[src/rtl/if_fetch_ctrl.sv]
// Instruction-fetch controller: sequential PC generation, single-entry instruction buffer
// toward ID, and jump/branch redirect with drain of an in-flight memory request.
module if_fetch_ctrl #(
    parameter logic [31:0] RESET_PC = 32'h0000_0000
) (
    input  logic        clk,
    input  logic        reset,
    output logic [31:0] PC_IF,
    output logic [31:0] PC_Plus_4_IF,
    output logic        Imem_Req_IF,
    output logic [31:0] Imem_Addr_IF,
    input  logic        Imem_Ack_IF,
    input  logic [31:0] Imem_Data_IF,
    output logic [31:0] Instr_IF,
    output logic [31:0] Instr_PC_IF,
    output logic        Instr_Valid_IF,
    input  logic        Instr_Ready_ID,
    input  logic        Jump_control_ID,
    input  logic [31:0] Jump_dst_ID,
    input  logic        PCSrc_ID,
    input  logic [31:0] Branch_Dest_ID,
    output logic        Flush_IF_ID,
    output logic [31:0] Fetch_Count_IF
);

    localparam logic [1:0] IDLE  = 2'd0;
    localparam logic [1:0] FETCH = 2'd1;
    localparam logic [1:0] DRAIN = 2'd2;

    logic [1:0]  state_q, state_d;
    logic [31:0] pc_q, pc_d;
    logic [31:0] instr_q, instr_d;
    logic [31:0] instr_pc_q, instr_pc_d;
    logic        valid_q, valid_d;
    logic [31:0] count_q, count_d;
    logic [31:0] pending_q, pending_d;

    logic        req;
    logic        ack;
    logic        accept;
    logic        redirect;
    logic [31:0] target_raw;
    logic [31:0] target;

    // Request stays high until acked: PC only moves on ack, and a consumed buffer
    // leaves it empty, so the condition cannot drop while a request is in flight.
    assign req        = ((state_q == FETCH) && (!valid_q || Instr_Ready_ID)) ||
                        (state_q == DRAIN);
    assign ack        = Imem_Ack_IF && req;
    assign accept     = valid_q && Instr_Ready_ID;
    assign redirect   = (Jump_control_ID || PCSrc_ID) && (state_q != IDLE);
    assign target_raw = Jump_control_ID ? Jump_dst_ID : Branch_Dest_ID;
    assign target     = {target_raw[31:2], 2'b00};

    always_comb begin
        state_d    = state_q;
        pc_d       = pc_q;
        instr_d    = instr_q;
        instr_pc_d = instr_pc_q;
        valid_d    = valid_q;
        pending_d  = pending_q;
        count_d    = (accept && !redirect) ? count_q + 32'd1 : count_q;

        case (state_q)
            IDLE: begin
                state_d = FETCH;
            end
            FETCH: begin
                if (redirect) begin
                    valid_d = 1'b0;
                    if (req && !ack) begin
                        pending_d = target;
                        state_d   = DRAIN;
                    end else begin
                        pc_d = target;
                    end
                end else if (ack) begin
                    instr_d    = Imem_Data_IF;
                    instr_pc_d = pc_q;
                    valid_d    = 1'b1;
                    pc_d       = pc_q + 32'd4;
                end else if (accept) begin
                    valid_d = 1'b0;
                end
            end
            DRAIN: begin
                valid_d = 1'b0;
                if (redirect) begin
                    pending_d = target;
                end
                // Data returned for the abandoned address is dropped.
                if (ack) begin
                    pc_d    = redirect ? target : pending_q;
                    state_d = FETCH;
                end
            end
            default: begin
                state_d = IDLE;
            end
        endcase
    end

    always_ff @(posedge clk) begin
        if (!reset) begin
            state_q    <= IDLE;
            pc_q       <= RESET_PC;
            instr_q    <= 32'h0;
            instr_pc_q <= 32'h0;
            valid_q    <= 1'b0;
            count_q    <= 32'h0;
            pending_q  <= 32'h0;
        end else begin
            state_q    <= state_d;
            pc_q       <= pc_d;
            instr_q    <= instr_d;
            instr_pc_q <= instr_pc_d;
            valid_q    <= valid_d;
            count_q    <= count_d;
            pending_q  <= pending_d;
        end
    end

    assign PC_IF          = pc_q;
    assign PC_Plus_4_IF   = pc_q + 32'd4;
    assign Imem_Req_IF    = req;
    assign Imem_Addr_IF   = pc_q;
    assign Instr_IF       = instr_q;
    assign Instr_PC_IF    = instr_pc_q;
    assign Instr_Valid_IF = valid_q;
    assign Flush_IF_ID    = redirect;
    assign Fetch_Count_IF = count_q;

endmodule

[config.mk]
export PLATFORM = asap7
export DESIGN_NAME = if_fetch_ctrl
export DESIGN_NICKNAME = d
export VERILOG_FILES = /design/src/rtl/if_fetch_ctrl.sv
export SDC_FILE = /design/constraint.sdc
export NUM_CORES = 1
export LEC_CHECK = 0
export BUFFER_PORTS_ARGS = -buffer_cell BUFx2_ASAP7_75t_R
export CELL_PAD_IN_SITES_DETAIL_PLACEMENT = 2
export CELL_PAD_IN_SITES_GLOBAL_PLACEMENT = 2
export CORE_MARGIN = 1.5
export CORE_UTILIZATION = 35
export CORNER = TC
export DETAILED_ROUTE_END_ITERATION = 16
export PLACE_DENSITY_LB_ADDON = 0.05
export SLEW_MARGIN = 20
export SYNTH_ARGS = -nofsm -noshare
export SYNTH_HDL_FRONTEND = slang
export SYNTH_SLANG_ARGS = --single-unit
[constraint.sdc]
# times in ps, capacitances in fF
create_clock -name clk -period 975 [get_ports clk]
set_input_delay 48.75 -clock clk [delete_from_list [all_inputs] [get_ports clk]]
set_output_delay 48.75 -clock clk [all_outputs]
set_load 1 [all_outputs]
==> results.json, run 1 <==
{
  "status": "finished clean",
  "num-nets-final": 1382,
  "multi_input_area_um2": 66.5,
  "p_per_area_nw_per_um2": 3620,
  "gp_congestion": 0.561,
  "seq_area_um2": 47.5,
  "path_class": "reg2out",
  "wl_per_cell_um": 2.70,
  "post-route-util_pct": 42.6,
  "synth_area_leader_cell": "DFFHQNx1",
  "num_vias": 10300,
  "postPlaceCellArea_um2": 147,
  "vias_per_cell": 7.20,
  "max_cap_viol_count": 0,
  "synth_common_cells": "DFFHQNx1, INVx1, OA211x2",
  "die-area_um2": 493,
  "cp-start-kind": "flip-flop",
  "yosys_warnings": 1,
  "firstDrtPassIters": 3,
  "area_growth_pct": 19.5,
  "ir_drop_mv": 1.14,
  "p_leak_nw": 154,
  "nFillCells": 2356,
  "crit_arrival_ps": 465,
  "dp.cells": 1398,
  "first_global_vias": 9586,
  "drive_gt1_share_pct": 52.0,
  "tritoncts": "built",
  "h-tree-depth": 4,
  "hp-class": "in2reg",
  "yosys-top-cells-area": "DFFHQNx1, OA211x2, BUFx2",
  "power_uw": 559,
  "report.final.slew_viol_count": 0,
  "setup_viol": 0,
  "syn-num-nets": 1174,
  "cp-end-kind": "output port",
  "drc": 0,
  "cts_buffers": 17,
  "relSlewSlack_pct": 32.1,
  "rsz0062_at_grt": "no",
  "num_antenna_cells": 0,
  "syn-cell-area_um2": 129,
  "rows": 70,
  "cts_hold_buf": 0,
  "hold_slack_ps": 13.5,
  "yosysMostFrequentCell": "DFFHQNx1",
  "cts_resized": 0,
  "overflow": 0,
  "synthArstFlopShare_pct": 0,
  "fin_tns_setup_ps": 0,
  "fmax_mhz": 1950,
  "io_pins": 297,
  "routed_wl_um": 3870,
  "clk_pin_slew_worst_paths_ps": 18,
  "dp_hpwl_um": 2920,
  "path_max_fanout": 14,
  "fin_cells": 1433,
  "grt_pass1_wl_um": 5650,
  "synth.top_cell.area_share_pct": 36.8,
  "clk_latency_ps": 88,
  "initial_core_util_pct": 35.6,
  "cts_buffer_depth": 2,
  "grt_max_degree": 87,
  "synth_cell_types": 33,
  "die_w_um": 22.2,
  "coreArea_um2": 362,
  "hold_viol": 0,
  "worst_pin_slew_ps": 217,
  "clock_skew_ps": 6.41,
  "period_needed_ps": 514,
  "cts_setup_buffers": 0,
  "ys_ff_latch": 163,
  "finalWorstSetupSlack_ps": 461,
  "finalCritPeriodShare_pct": 52.7,
  "clock-sinks": 163,
  "critical_path_required_ps": 926,
  "die_h_um": 22.2,
  "syn_avg_cell_area_um2": 0.120,
  "netlist_instances": 1072,
  "cts_root_buf": "BUFx4",
  "stdcell_area_um2": 154,
  "grt_usage_pct": 9.32,
  "drt-initial-drc-count": 212,
  "ant_nets": 0,
  "place_ws_ps": 478,
  "ys_seq_area_share_pct": 36.8,
  "port_buffers": 292,
  "yosys_most_used_dff": "DFFHQNx1"
}
-- final timing paths --
kind | from | to | slack (ps) | depth (start not counted)
max reg2reg | state_q[1]$_SDFFE_PN0P_ | Imem_Addr_IF[17]$_SDFFE_PN0P_ | 503 | 7
min | Branch_Dest_ID[16] | pending_q[16]$_SDFFE_PN0P_ | 14 | 3
max | Imem_Addr_IF[2]$_SDFFE_PN0P_ | PC_Plus_4_IF[24] | 461 | 5
min reg2reg | pending_q[1]$_SDFFE_PN0P_ | pending_q[1]$_SDFFE_PN0P_ | 59 | 2
-- cell type report --
type                            instances  area share, %
Clock buffer                           27           4.21
Clock inverter                          5          0.255
Inverter                              151           4.30
Multi-Input combinational cell        646           43.1
Sequential cell                       163           30.8
Tap cell                              140           2.65
Timing Repair Buffer                  301           14.6
-- cell usage in the layout (no fill, tap or decap), types with 10 or more instances in the layout --
| cell type | Yosys | routed |
|---|---|---|
| OA21x2 | 39 | 39 |
| OAI21x1 | 29 | 29 |
| NAND2x1 | 86 | 86 |
| OR5x1 | 10 | 10 |
| AND2x2 | 67 | 67 |
| AND3x1 | 18 | 18 |
| BUFx2 | 109 | 292 |
| NOR2x1 | 11 | 11 |
| AO21x1 | 56 | 56 |
| OR2x2 | 53 | 53 |
| INVx1 | 150 | 150 |
| BUFx10 | 0 | 20 |
| OR3x1 | 58 | 58 |
| OA211x2 | 135 | 135 |
| DFFHQNx1 | 163 | 163 |
| OR4x1 | 21 | 21 |
| XNOR2x2 | 30 | 30 |
-- flip-flops by register name, summed over array words and instances (netlist names) --
signal          flops
Fetch_Count_IF     32
Instr_PC_IF        32
pending_q          32
Imem_Addr_IF       32
Instr_IF           32
Instr_Valid_IF      1
state_q             2
-- layer usage --
layer | wire length (µm) | vias up | GRT usage [%]
M7 | 0 | - | 0
M6 | 0 | 0 | 0
M5 | 146 | 0 | 2.33
M4 | 423 | 146 | 4.85
M3 | 1500 | 615 | 15.2
M2 | 1800 | 5572 | 23.7
M1 | - | 3983 | -
-- worst max-delay path, stage by stage (launching register included) --
cell      delay, ps
DFFHQNx1         74
OR5x1            96
OR4x1            87
OR4x1            60
XNOR2x1          31
BUFx2            25
-- cells by family (layout without fill, tap and decap cells) --
family | count (synthesis) | after routing | synth area share [%]
buffers and inverters | 263 | 484 | 11.6
AOI/OAI and AO/OA | 281 | 281 | 24.4
and+or+nand+nor | 333 | 333 | 23.2
DFF | 163 | 163 | 36.8
xor gates and xnor gates | 32 | 32 | 3.99
-- power by group --
group          switching, mW  internal [mW]
clock network         0.0814          0.144
registers             0.0102          0.215
logic                 0.0530         0.0556
total                  0.145          0.414
Power figures use the tool's default switching activity.
==> run 2, diff against run 1 <==
- ABC_AREA: default -> 1
- CORE_UTILIZATION: 35 -> 30
- clock period: 975 -> 424 ps (I/O delays scaled with it)
==> results.json, run 2 <==
{
  "cp-start-kind": "flip-flop",
  "stdcell_area_um2": 196,
  "die-area_um2": 670,
  "nFillCells": 3308,
  "status": "finished clean",
  "report.final.slew_viol_count": 0,
  "ys_seq_area_share_pct": 30.3,
  "synthArstFlopShare_pct": 0,
  "first_global_vias": 12500,
  "cp-end-kind": "output port",
  "coreArea_um2": 518,
  "p_seq_share_pct": 36.9,
  "num_antenna_cells": 0,
  "grt_usage_pct": 8.95,
  "finalCritPeriodShare_pct": 94.3,
  "clock_power_share_pct": 41.3,
  "yosys_most_used_dff": "DFFHQNx1",
  "yosys_warnings": 1,
  "clock_skew_ps": 8.92,
  "syn-num-nets": 1498,
  "clk_latency_ps": 85,
  "syn-cell-area_um2": 157,
  "rr_startpoint": "state_q[0]$_SDFFE_PN0P_",
  "finalWorstSetupSlack_ps": 24.2,
  "syn_avg_cell_area_um2": 0.112,
  "yosys-top-cells-area": "DFFHQNx1, NAND2x1, NOR2x1",
  "rrSetupSlack_ps": 50,
  "p_per_area_nw_per_um2": 7140,
  "final_common_cell": "BUFx2",
  "fin_cells": 1935,
  "path_max_fanout": 6,
  "fmax_mhz": 2500,
  "synth_cell_types": 27,
  "hp-class": "in2reg",
  "swShare_pct": 29.9,
  "synth_area_leader_cell": "DFFHQNx1",
  "ir_drop_mv": 3.26,
  "clock-sinks": 163,
  "clk_pin_slew_worst_paths_ps": 14,
  "hold_slack_ps": 5.46,
  "path_class": "reg2out",
  "min_from": "Imem_Data_IF[31]",
  "drt-initial-drc-count": 103,
  "port_buffers": 292,
  "firstDrtPassIters": 4,
  "cts_root_buf": "BUFx8",
  "h-tree-depth": 4,
  "routed_wl_um": 4970,
  "yosysMostFrequentCell": "INVx1",
  "worst_pin_slew_ps": 192,
  "cts_setup_buffers": 0,
  "cts_buffers": 17,
  "grt_pass1_wl_um": 7430,
  "tritoncts": "built",
  "place_ws_ps": 43.0,
  "ys_ff_latch": 163,
  "dp.cells": 1770,
  "slowest_delay_ps": 72,
  "synth.top_cell.area_share_pct": 30.3,
  "crit_arrival_ps": 379,
  "overflow": 0,
  "cpMostUsedCell": "NAND2x1",
  "wl_per_cell_um": 2.57,
  "num-nets-final": 1856,
  "die_w_um": 25.9,
  "postPlaceCellArea_um2": 177,
  "rows": 84,
  "setup_viol": 0,
  "rr_endpoint": "Fetch_Count_IF[13]$_SDFFE_PN0P_",
  "most-common-layout-cells": "BUFx2, INVx1, NAND2x1, NOR2x1, DFFHQNx1",
  "cts_buffer_depth": 2,
  "gp_congestion": 0.565,
  "synth_common_cells": "INVx1, NAND2x1, NOR2x1",
  "grt_max_degree": 101,
  "io_pins": 297,
  "netlist_instances": 1396,
  "area_growth_pct": 24.6,
  "hold_viol": 0,
  "drive_gt1_share_pct": 39.4,
  "num_vias": 12900,
  "cp_slowest_cell": "DFFHQNx2",
  "p_int_uw": 980,
  "min_path_cells": 4,
  "critical_path_required_ps": 403,
  "initial_core_util_pct": 30.3,
  "die_h_um": 25.9,
  "combPwrFrac_pct": 21.8,
  "min_to": "Instr_IF[31]$_SDFFE_PN0P_",
  "relSlewSlack_pct": 39.9,
  "r2r_cells": 9,
  "period_needed_ps": 400,
  "dp_hpwl_um": 3730,
  "rsz0062_at_grt": "no",
  "power_switching_uw": 417,
  "ant_nets": 0,
  "fin_tns_setup_ps": 0,
  "max_cap_viol_count": 0,
  "vias_per_cell": 6.66,
  "p_leak_nw": 182,
  "path_cells": "NOR2x1 -> NAND2x1 -> NOR2x2 -> NAND2x2 -> INVx2 -> NAND2x1 -> NAND2x1 -> INVx1 -> BUFx2",
  "drc": 0
}
## run 2: critical path, delay by kind of cell, from the launching register on
kind	cells	cell delay (ps)
flops	1	72
buf+inv	3	59
simple gates	6	159
## run 2: cell families after synthesis
logic type / share of synthesized area, %
AO/OA/AOI/OAI: 26.5
XOR/XNOR: 1.43
buffers and inverters: 11.8
flip-flops: 30.3
AND/OR/NAND/NOR: 30.0
## run 2: through the flow
stage                     util (%)  total power [mW]
after detailed placement      34.2             0.816
after CTS                     37.6              1.41
final                         37.8              1.40
after global placement        34.2             0.814
after floorplan                  -             0.736
after global routing          37.8              1.44
## run 2: how the worst max path moves through the flow
stage / start / to / slack [ps] / cells after the start
final: Imem_Addr_IF[6]$_SDFFE_PN0P_ / PC_Plus_4_IF[23] / 24 / 9
after global routing: Imem_Addr_IF[6]$_SDFFE_PN0P_ / PC_Plus_4_IF[23] / 0.09 / 9
after CTS: Imem_Addr_IF[6]$_SDFFE_PN0P_ / PC_Plus_4_IF[23] / 11 / 9
after detailed placement: state_q[0]$_SDFFE_PN0P_ / Fetch_Count_IF[13]$_SDFFE_PN0P_ / 43 / 9
after global placement: state_q[0]$_SDFFE_PN0P_ / Fetch_Count_IF[13]$_SDFFE_PN0P_ / 46 / 9
after floorplan: Imem_Addr_IF[2]$_SDFFE_PN0P_ / Imem_Addr_IF[25]$_SDFFE_PN0P_ / 113 / 10
## run 2: what timing repair did
action / CTS / global route
gates cloned: 0 / 0
resized for setup: 4 / 1
setup endpoints to repair: 6 / 1
pin swaps: 1 / 0
hold buffers: 128 / 3
endpoints found under the hold margin: 63 / 3
## run 2: area by class of cell
type,instances,area [µm²],share of cell area [%]
inverter,222,9.84,5.03
timing repair buffer,448,34.1,17.4
clock inverter,11,1.43,0.730
tap,168,4.90,2.50
clock buffer,21,6.69,3.42
multi-input combinational,902,91.1,46.6
sequential,163,47.6,24.3
## run 2: power groups by stage
stage,sequential [mW],combinational (mW),clock (mW)
floorplan,0.523,0.213,0
global route,0.516,0.324,0.603
finish,0.515,0.305,0.577
detailed placement,0.528,0.287,0
global placement,0.528,0.286,0
CTS,0.515,0.308,0.588
## run 2: metal layers
layer	vias up	global-route usage, %	wire, µm
M7	-	0	0
M6	0	0	0
M5	0	2.36	147
M4	160	2.93	305
M3	501	16.8	2230
M2	7117	21.7	2280
M1	5112	-	-
==> run 3, diff against run 2 <==
- CORE_MARGIN: 1.5 -> 1
==> results.json, run 3 (same netlist as run 2, synthesis figures left out) <==
{
  "clk_pin_slew_worst_paths_ps": 14,
  "wl_m2_um": 2220,
  "grt_pass1_wl_um": 7080,
  "clock_power_share_pct": 43.6,
  "p_int_mw": 1.04,
  "clk_latency_ps": 85,
  "report.final.slew_viol_count": 0,
  "min_to": "Imem_Addr_IF[20]$_SDFFE_PN0P_",
  "min_path_cells": 6,
  "power_mw": 1.45,
  "dp.cells": 1768,
  "finalWorstSetupSlack_ps": 21.7,
  "hold_viol": 0,
  "drive_gt1_share_pct": 38.8,
  "rows": 84,
  "rr_startpoint": "state_q[0]$_SDFFE_PN0P_",
  "critical_path_required_ps": 403,
  "drt-initial-drc-count": 129,
  "num_vias": 12600,
  "rsz0062_at_grt": "no",
  "rrSetupSlack_ps": 75,
  "p_per_area_nw_per_um2": 7440,
  "wl_m4_um": 275,
  "wl_per_cell_um": 2.51,
  "cts_buffers": 17,
  "min_from": "Branch_Dest_ID[20]",
  "vias_per_cell": 6.58,
  "final_common_cell": "BUFx2",
  "clock-sinks": 163,
  "cp-start-kind": "flip-flop",
  "overflow": 0,
  "path_class": "reg2out",
  "finalCritPeriodShare_pct": 94.9,
  "max_cap_viol_count": 0,
  "most-common-layout-cells": "BUFx2, INVx1, NAND2x1, NOR2x1, DFFHQNx1",
  "initial_core_util_pct": 30.3,
  "cts_root_buf": "BUFx8",
  "ir_drop_mv": 2.96,
  "tritoncts": "built",
  "relSlewSlack_pct": 37.2,
  "status": "finished clean",
  "firstDrtPassIters": 4,
  "cts_buffer_depth": 2,
  "die_w_um": 24.9,
  "r2r_cells": 10,
  "cp-end-kind": "output port",
  "routed_wl_um": 4810,
  "fmax_mhz": 2490,
  "h-tree-depth": 4,
  "fin_cells": 1918,
  "worst_pin_slew_ps": 201,
  "fin_tns_setup_ps": 0,
  "wl_m3_um": 2160,
  "path_max_fanout": 6,
  "power_switching_uw": 407,
  "rr_endpoint": "Instr_IF[13]$_SDFFE_PN0P_",
  "grt_max_degree": 103,
  "first_global_vias": 12100,
  "area_growth_pct": 24.1,
  "dp_hpwl_um": 3560,
  "num_antenna_cells": 0,
  "hp-class": "in2reg",
  "num-nets-final": 1839,
  "grt_usage_pct": 9.33,
  "place_ws_ps": 68.9,
  "die_h_um": 24.9,
  "drc": 0,
  "combPwrFrac_pct": 20.9,
  "p_leak_nw": 182,
  "io_pins": 297,
  "p_seq_share_pct": 35.6,
  "coreArea_um2": 518,
  "die-area_um2": 619,
  "setup_viol": 0,
  "post-route-util_pct": 37.6,
  "clock_skew_ps": 9.08,
  "period_needed_ps": 402,
  "gp_congestion": 0.559,
  "swShare_pct": 28.1,
  "port_buffers": 292,
  "ant_nets": 0,
  "crit_arrival_ps": 381
}
run 3: worst max-delay path by stage:
stage,startpoint,to,slack [ps]
after detailed placement,Imem_Addr_IF[2]$_SDFFE_PN0P_,Imem_Addr_IF[23]$_SDFFE_PN0P_,69
final,Imem_Addr_IF[3]$_SDFFE_PN0P_,PC_Plus_4_IF[25],22
after global routing,Imem_Addr_IF[3]$_SDFFE_PN0P_,PC_Plus_4_IF[23],0.2
after CTS,Imem_Addr_IF[5]$_SDFFE_PN0P_,PC_Plus_4_IF[23],0.8
after global placement,Imem_Addr_IF[2]$_SDFFE_PN0P_,Imem_Addr_IF[23]$_SDFFE_PN0P_,72
after floorplan,Imem_Addr_IF[2]$_SDFFE_PN0P_,Imem_Addr_IF[25]$_SDFFE_PN0P_,113
run 3: layout make-up:
class	count	area [µm²]
inverters	222	9.84
well taps	168	4.90
repair buffers	431	33.0
fillers	3283	323
clock buffers	26	8.09
clock inverters	6	0.481
multi-input cells	902	91.0
flip-flops and latches	163	47.6
run 3: metal layers:
metal | global-route usage [%] | part of all wire [%] | vias to the layer above
M5 | 2.44 | 3.3 | 0
M7 | 0 | 0 | -
M2 | 22.7 | 46 | 6930
M4 | 3.14 | 5.7 | 154
M1 | - | - | 5078
M6 | 0 | 0 | 0
M3 | 17.4 | 45 | 459
run 3: metrics by stage:
stage | hold WS (ps) | area, µm²
floorplan | 40.6 | 157
finish | 5.61 | 195
global placement | 57.0 | 177
global route | 0.168 | 195
detailed placement | 57.2 | 177
CTS | 0.170 | 193
run 3: power by group through the flow:
stage	combinational, mW	clock [mW]	sequential (mW)
floorplan	0.213	0	0.523
finish	0.302	0.632	0.515
global placement	0.284	0	0.528
detailed placement	0.285	0	0.528
CTS	0.303	0.644	0.515
global route	0.321	0.659	0.516
run 3: worst max-delay path: stages, from the launching register on:
cell and delay, ps:
DFFHQNx1 71, NOR2x2 30, NAND2x2 31, NOR2x1 36
NAND2x2 36, INVx2 26, NAND2x1 18, NAND2x1 14
INVx1 13, BUFx2 20
run 3: repair_timing:
action	in CTS	in global routing
hold buffers	103	12
endpoints found under the setup margin	3	3
resized for setup	2	2
pin swaps	0	1
setup buffers	0	0
endpoints found under the hold margin	55	14
